### config.mk
export PLATFORM = asap7
export DESIGN_NAME = lpm_fifo_dc_rdside
export DESIGN_NICKNAME = d
export VERILOG_FILES = /design/src/rtl/lpm_fifo_dc_pkg.sv /design/src/rtl/lpm_fifo_dc_gray2bin.sv /design/src/rtl/lpm_fifo_dc_rdside.sv
export SDC_FILE = /design/constraint.sdc
export NUM_CORES = 1
export LEC_CHECK = 0
export BUFFER_PORTS_ARGS = -buffer_cell BUFx2_ASAP7_75t_R
export CORE_ASPECT_RATIO = 1.2
export CORE_MARGIN = 1
export CORE_UTILIZATION = 30
export CORNER = BC
export CTS_CLUSTER_SIZE = 40
export DETAILED_ROUTE_END_ITERATION = 10
export GPL_TIMING_DRIVEN = 1
export PLACE_DENSITY = 0.53
export SLEW_MARGIN = 20
export SYNTH_ARGS = -nofsm -noshare
export SYNTH_HDL_FRONTEND = slang
export SYNTH_SLANG_ARGS = --single-unit
export TNS_END_PERCENT = 1
### constraint.sdc
# times in ps, capacitances in fF
create_clock -name clock -period 950 [get_ports clock]
set_clock_uncertainty 5 [all_clocks]
set_input_delay 95 -clock clock [delete_from_list [all_inputs] [get_ports clock]]
set_output_delay 95 -clock clock [all_outputs]
set_load 3 [all_outputs]
### src/rtl/lpm_fifo_dc_pkg.sv
// Shared definitions for the dual-clock FIFO read and write controllers.
// Holds the pointer-width rule and the Gray/binary conversion helpers.
package lpm_fifo_dc_pkg;

  // Pointers carry one bit more than the address so full and empty differ.
  localparam int PTR_EXTRA_BITS = 1;

  // Widest pointer the conversion helpers handle. Callers zero-extend their
  // pointer into this width and truncate the result back. Both conversions
  // are exact under zero-extension for any pointer up to this width.
  localparam int FUNC_W = 32;

  // Pointer width for a given address width.
  function automatic int ptr_width(input int widthu);
    return widthu + PTR_EXTRA_BITS;
  endfunction

  // Binary to Gray: each bit is the XOR of itself and the bit above it.
  function automatic logic [FUNC_W-1:0] bin2gray(input logic [FUNC_W-1:0] b);
    return b ^ (b >> 1);
  endfunction

  // Gray to binary: each bit is the XOR of every Gray bit at or above it.
  function automatic logic [FUNC_W-1:0] gray2bin(input logic [FUNC_W-1:0] g);
    logic [FUNC_W-1:0] b;
    b = '0;
    for (int i = 0; i < FUNC_W; i++) begin
      b[i] = ^(g >> i);
    end
    return b;
  endfunction

endpackage

### src/rtl/lpm_fifo_dc_gray2bin.sv
// Combinational Gray-to-binary decoder (XOR prefix from the MSB down).
module lpm_fifo_dc_gray2bin #(
  parameter int width = 5
) (
  input  logic [width-1:0] gray,
  output logic [width-1:0] bin
);

  // Bit i of the binary value is the XOR of Gray bits [width-1:i].
  always_comb begin
    // NOTE: every output gets a default before the loop so no bit can hold
    // state from a previous evaluation and no latch is inferred.
    bin = '0;
    for (int i = 0; i < width; i++) begin
      bin[i] = ^(gray >> i);
    end
  end

endmodule

### src/rtl/lpm_fifo_dc_rdside.sv
// Read-domain controller of the dual-clock FIFO.
// Decodes the synchronized Gray write pointer, owns the read pointer and
// produces registered empty/full/used status, the RAM read address/strobe
// and the Gray read pointer exported to the write domain.
// Optional checking: define LPM_FIFO_DC_RDSIDE_CHECK_EN to enable underflow
// and illegal-pointer detection on rderror (with status clamping).
module lpm_fifo_dc_rdside
  import lpm_fifo_dc_pkg::*;
#(
  parameter int lpm_widthu = 4
) (
  input  logic                                clock,
  input  logic                                sclr,
  input  logic                                rdreq,
  input  logic [ptr_width(lpm_widthu)-1:0]    wrptr_g,
  output logic                                rden,
  output logic [lpm_widthu-1:0]               rdaddr,
  output logic [ptr_width(lpm_widthu)-1:0]    rdptr_g,
  output logic [ptr_width(lpm_widthu)-1:0]    rdusedw,
  output logic                                rdempty,
  output logic                                rdfull,
  output logic                                rderror
);

  localparam int PTR_W = ptr_width(lpm_widthu);
  localparam logic [PTR_W-1:0] DEPTH = {1'b1, {lpm_widthu{1'b0}}};

  logic [PTR_W-1:0] rdptr_b;
  logic [PTR_W-1:0] wr_b;
  logic [PTR_W-1:0] wr_dec;
  logic [PTR_W-1:0] next_wr_b;
  logic [PTR_W-1:0] next_rdptr_b;
  logic [PTR_W-1:0] next_used;

  lpm_fifo_dc_gray2bin #(
    .width (PTR_W)
  ) u_wr_dec (
    .gray (wrptr_g),
    .bin  (wr_dec)
  );

  // The read strobe depends only on the registered empty flag, keeping the
  // synchronized write pointer out of the rden timing path.
  assign rden   = rdreq & ~rdempty & ~sclr;
  assign rdaddr = rdptr_b[lpm_widthu-1:0];

  // Next pointer values and the occupancy they imply after this edge.
  always_comb begin
    next_wr_b    = (wr_dec != wr_b) ? wr_dec : wr_b;
    next_rdptr_b = rdptr_b + PTR_W'(rden);
    next_used    = next_wr_b - next_rdptr_b;
  end

`ifdef LPM_FIFO_DC_RDSIDE_CHECK_EN
  logic overflow;
  logic underflow;

  // A legal write pointer can never lead the read pointer by more than depth.
  assign overflow  = next_used > DEPTH;
  assign underflow = rdreq & rdempty & ~sclr;
`endif

  // Pointer and status registers; sclr loads the empty state.
  always_ff @(posedge clock) begin
    // NOTE: state is written with non-blocking assignments so every register
    // samples pre-edge values and simulation matches the synthesized flops.
    if (sclr) begin
      rdptr_b <= '0;
      wr_b    <= '0;
      rdptr_g <= '0;
      rdusedw <= '0;
      rdempty <= 1'b1;
      rdfull  <= 1'b0;
`ifdef LPM_FIFO_DC_RDSIDE_CHECK_EN
      rderror <= 1'b0;
`endif
    end else begin
      rdptr_b <= next_rdptr_b;
      wr_b    <= next_wr_b;
      rdptr_g <= PTR_W'(bin2gray(FUNC_W'(next_rdptr_b)));
`ifdef LPM_FIFO_DC_RDSIDE_CHECK_EN
      rderror <= underflow | overflow;
      if (overflow) begin
        rdusedw <= DEPTH;
        rdempty <= 1'b0;
        rdfull  <= 1'b1;
      end else begin
        rdusedw <= next_used;
        rdempty <= (next_used == '0);
        rdfull  <= (next_used == DEPTH);
      end
`else
      rdusedw <= next_used;
      rdempty <= (next_used == '0);
      rdfull  <= (next_used == DEPTH);
`endif
    end
  end

`ifndef LPM_FIFO_DC_RDSIDE_CHECK_EN
  assign rderror = 1'b0;
`endif

endmodule
==> flow_metrics.tcl, run 1 <==
set metrics [dict create \
    fin_nets 162 \
    numPortBuffers 24 \
    vdd_ir_drop_max_uv 489.4 \
    synthToLayoutAreaGrowth_pct 18.98 \
    groute.usage.overall_pct 4.101 \
    clk_pin_slew_ps 21 \
    ios 26 \
    ys_types 39 \
    die_w_um 8.803 \
    pre_cts_ws_ps 478.4 \
    ant_nets 0 \
    fin_crit_ps 432.5 \
    final_common_cell "BUFx2" \
    tns_ps 0 \
    gp_congestion 0.4860 \
    vias 1122 \
    core-area_um2 52.85 \
    setup_viol 0 \
    clk_latency_ps 32 \
    ys_seq_area_share_pct 28.00 \
    layout_common_cells "27 x BUFx2, 19 x INVx1, 16 x DFFHQNx1" \
    syn_nets 138 \
    cap_viol_max_count 0 \
    syn-cell-area_um2 16.67 \
    rsz0062_at_grt "false" \
    hpwl_um 242.1 \
    firstDrtPassIters 2 \
    cp.required_ps 970 \
    outcome "finished, final reports clean" \
    start_util_pct 31.53 \
    wl_um 289 \
    synth_area_per_cell_um2 0.1292 \
    end_kind "flip-flop" \
    n_fill_cell 267 \
    rows 29 \
    cts_sinks 16 \
    dieHeight_um 10.16 \
    drive_gt1_share_pct 45.03 \
    drc 0 \
    fin_crit_sh_pct 45.53 \
    synthCells 129 \
    cp-start-kind "input pin" \
    synth_flop_cell "DFFHQNx1" \
    dieArea_um2 89.47 \
    fmax_ghz 2.312 \
    cts_hold_buf 0 \
    vias_per_cell 5.368 \
    wl_per_cell_um 1.383 \
    grt_overflow 0 \
    drtIter0Drc 33 \
    yosysWarnings 1 \
    path_class "in -> reg" \
    relSlewSlack_pct 77.67 \
    power.total_uw 65.85 \
    critPathArrivalTime_ps 452 \
    power.density_nw_per_um2 3321 \
    numCtsBuffers 3 \
    postCtsSetupBuffers 0 \
    layout_setup_ws_ps 517.5 \
    finalHoldViolations 0 \
    tightest_slew_ps 71.45 \
    cts_resized 0 \
    cts-root-buf "BUFx2" \
    grt_max_degree 15 \
    clock_path_buffers 2 \
    p_leak_nw 12.11 \
    antenna_cells 0 \
    async_reset_ff_share_pct 0 \
    yosys_register_bits 16 \
    cp_max_fo 6 \
    h-tree-depth 1 \
    drv_slew 0 \
    grt_pass1_vias 1110 \
    min_path_type "reg -> reg" \
    cts_tree "built" \
    grt_pass1_wl_um 458 \
]
==> cells by family after synthesis <==
kind of cell / synth area share, %
AO/OA/AOI/OAI: 20.21
adder cells (fa/ha/maj): 1.225
AND/OR/NAND/NOR: 25.72
buffers and inverters: 9.011
other: 0.2625
XOR/XNOR: 15.57
flip-flops: 28.00
==> worst max-delay path, cell delays in order <==
cell and delay, ps:
BUFx2 16, XOR2x2 34, XOR2x2 35, XNOR2x2 28
XNOR2x2 27, OR2x2 21, FAx1 39, INVx1 24
AND2x2 21, AO211x2 18, AO32x1 22, OR4x1 33
NAND2x2 10, AND4x2 25
==> state kept, by name (all words and copies together), names as in the netlist <==
signal   cells
rdempty      1
rdptr_b      4
rdptr_g      5
rdusedw      5
rdfull       1
==> synthesized netlist by cell type, types with 2 or more instances <==
cell	number	area (um^2)
AOI21x1	2	0.2333
AND2x2	7	0.6124
OR2x2	5	0.4374
XNOR2x2	12	1.925
XNOR2x1	2	0.3499
OR3x1	4	0.3499
OAI21x1	4	0.4666
AOI211x1	3	0.5249
NOR2x1	10	0.8748
OR4x1	4	0.4082
XOR2x2	2	0.3208
AND4x1	3	0.3062
INVx2	3	0.1750
AO21x1	3	0.2624
NAND2x1	4	0.3499
DFFHQNx1	16	4.666
BUFx2	2	0.1458
AND3x1	2	0.1750
OA21x2	3	0.3062
INVx1	19	0.8311
==> report_power, final <==
part | leakage (nW) | switching (mW) | internal [mW] | total, mW
registers | 2.60 | 0.00130 | 0.0283 | 0.0296
clock network | 0.130 | 0.00795 | 0.00432 | 0.0123
logic | 9.38 | 0.0126 | 0.0114 | 0.0240
total | 12.1 | 0.0218 | 0.0440 | 0.0658
==> final cells by class <==
type                    count  area [um^2]  area share [%]
inverters                  22        1.006           5.074
clock buffers               3       0.2187           1.103
multi-input cells          85        10.45           52.72
tie cells                   1      0.04374          0.2206
repair buffers             24        1.750           8.824
well taps                  58        1.691           8.529
flip-flops and latches     16        4.666           23.53
==> layer usage <==
| metal | wire, um | share of wire [%] | vias up | GRT usage (%) |
|---|---|---|---|---|
| M4 | 23 | 8.0 | 18 | 1.662 |
| M2 | 106 | 37 | 595 | 7.490 |
| M6 | 0 | 0 | 0 | 0 |
| M1 | - | - | 465 | - |
| M5 | 16 | 5.5 | 0 | 2.118 |
| M7 | 0 | 0 | - | 0 |
| M3 | 143 | 49 | 44 | 8.699 |
==> per-stage QoR <==
step / cell area (um^2) / hold slack, ps / utilization [%] / instances
after floorplan: 16.66 / 42.31 / - / 129
after global placement: 19.61 / 43.45 / 37.10 / 206
after detailed placement: 19.61 / 44.65 / 37.10 / 206
after CTS: 19.83 / 45.10 / 37.52 / 209
after global routing: 19.83 / 47.25 / 37.52 / 209
final: 19.83 / 44.67 / 37.52 / 209
==> worst paths after layout <==
path,start,end,slack [ps],cells past startpoint
max,wrptr_g[4],rdfull,517,14
min,rdptr_g[4],rdptr_g[3],45,2
max reg2reg,rdptr_b[0],rdfull,598,12
min reg2reg,rdptr_g[4],rdptr_g[3],45,2
(Power assumes the default switching activity.)
==> run 2, diff against run 1 <==
--- a/config.mk
+++ b/config.mk
@@ -13,7 +13,7 @@
 export CTS_CLUSTER_SIZE = 40
 export DETAILED_ROUTE_END_ITERATION = 10
 export GPL_TIMING_DRIVEN = 1
-export PLACE_DENSITY = 0.53
+export PLACE_DENSITY = 0.55
 export SLEW_MARGIN = 20
 export SYNTH_ARGS = -nofsm -noshare
 export SYNTH_HDL_FRONTEND = slang
==> constraint.sdc (replaced) <==
# times in ps, capacitances in fF
create_clock -name clock -period 350 [get_ports clock]
set_clock_uncertainty 5 [all_clocks]
set_input_delay 35 -clock clock [delete_from_list [all_inputs] [get_ports clock]]
set_output_delay 35 -clock clock [all_outputs]
set_load 3 [all_outputs]
==> flow_metrics.tcl, run 2 (synthesis gave the netlist of run 1 again) <==
set metrics [dict create \
    tightest_slew_ps 53.83 \
    min_path_type "in -> reg" \
    h-tree-depth 1 \
    cp.required_ps 371 \
    vdd_ir_drop_max_uv 1582 \
    grt_pass1_wl_um 503 \
    pre_cts_ws_ps -17.13 \
    fin_area_um2 21.00 \
    pwr-share-comb_pct 38.4 \
    final_util_pct 39.72 \
    clk_pin_slew_ps 23 \
    dieHeight_um 10.16 \
    crit_chain "INVx1 -> AND4x1 -> XNOR2x2 -> INVx2 -> FAx1 -> INVx1 -> AND2x2 -> AO211x2 -> AO32x1 -> OR4x1 -> NAND2x2 -> AND4x2" \
    drc 0 \
    wl_um 303 \
    cts_hold_buf 0 \
    start_util_pct 31.53 \
    hpwl_um 250.9 \
    groute.usage.overall_pct 4.377 \
    p_sw_share_pct 32.13 \
    switchingPower_uw 63.53 \
    p_leak_nw 13.20 \
    final_cells 222 \
    clock_path_buffers 2 \
    power.total_uw 197.7 \
    clk_latency_ps 33 \
    vias 1192 \
    rsz0062_at_grt "false" \
    grt_overflow 0 \
    pwr-share-clk_pct 21.2 \
    postCtsSetupBuffers 0 \
    ios 26 \
    cts_tree "built" \
    drv_slew 0 \
    final_common_cell "BUFx2" \
    core-area_um2 52.85 \
    fin_crit_sh_pct 93.74 \
    grt_max_degree 13 \
    rows 29 \
    power.internal_uw 134.2 \
    crit_top_cell "INVx1" \
    synthToLayoutAreaGrowth_pct 25.98 \
    slowest_stage "DFFHQNx1" \
    numPortBuffers 24 \
    ant_nets 0 \
    numCtsBuffers 3 \
    cts-root-buf "BUFx2" \
    finalHoldViolations 0 \
    cts_resized 0 \
    whs_ps 24.68 \
    drtIter0Drc 19 \
    cts_sinks 16 \
    vias_per_cell 5.369 \
    pwr-share-seq_pct 40.4 \
    dieArea_um2 89.47 \
    path_class "reg -> reg" \
    layout_common_cells "27 x BUFx2, 19 x INVx1, 16 x DFFHQNx1" \
    setup_viol 0 \
    tns_ps 0 \
    cp_max_fo 5 \
    firstDrtPassIters 2 \
    power.density_nw_per_um2 9418 \
    cp-start-kind "flip-flop" \
    layout_setup_ws_ps 21.92 \
    grt_pass1_vias 1188 \
    fmax_ghz 3.048 \
    relSlewSlack_pct 83.18 \
    wl_per_cell_um 1.365 \
    fin_crit_ps 328.1 \
    cap_viol_max_count 0 \
    antenna_cells 0 \
    outcome "finished, final reports clean" \
    critPathMaxStageDelay_ps 50 \
    gp_congestion 0.4869 \
    placed_area_um2 20.66 \
    fin_nets 174 \
    critPathArrivalTime_ps 349 \
    end_kind "flip-flop" \
    top_regs "rdptr_g: 5 flops, rdusedw: 5 flops, rdptr_b: 4 flops" \
    die_w_um 8.803 \
    placed_cells 218 \
    drive_gt1_share_pct 49.39 \
]
run 2: cell count changes in the layout (fill, tap and decap cells not counted), sizes merged:
cell  previous run  this run
BUF             27        40
run 2: worst paths after layout:
check	startpoint	endpoint	slack [ps]	cells past startpoint
max	rdptr_b[0]	rdfull	22	12
min	sclr	rdptr_g[3]	25	3
max reg2reg	rdptr_b[0]	rdfull	22	12
min reg2reg	rdptr_g[4]	rdptr_g[3]	45	2
run 2: final cells by class:
class,count,area (um^2)
inverter,22,1.006
sequential,16,4.666
multi-input combinational,85,10.45
tie,1,0.04374
tap,58,1.691
clock buffer,4,0.3353
timing repair buffer,36,2.799
fill,273,31.86
run 2: power groups by stage:
| stage | Combinational (mW) | Sequential, mW | Clock [mW] |
|---|---|---|---|
| final | 0.0759 | 0.0799 | 0.0420 |
| after CTS | 0.0765 | 0.0799 | 0.0428 |
| after floorplan | 0.0555 | 0.0825 | 0 |
| after detailed placement | 0.0762 | 0.0827 | 0 |
| after global placement | 0.0761 | 0.0826 | 0 |
| after global routing | 0.0791 | 0.0802 | 0.0444 |
run 2: worst max-delay path: cells and delay by family (launching register included):
| family | cells | cell delay [ps] |
|---|---|---|
| compound gates | 2 | 40 |
| xor+xnor | 1 | 29 |
| fa+ha+maj | 1 | 31 |
| buf+inv | 3 | 43 |
| flops | 1 | 50 |
| simple gates | 5 | 121 |
run 2: routing by layer:
layer	track usage, %	routed length (um)	vias to the layer above
M5	2.069	13	0
M3	8.771	150	57
M7	0	0	-
M4	1.754	25	16
M1	-	-	492
M2	8.751	115	627
M6	0	0	0
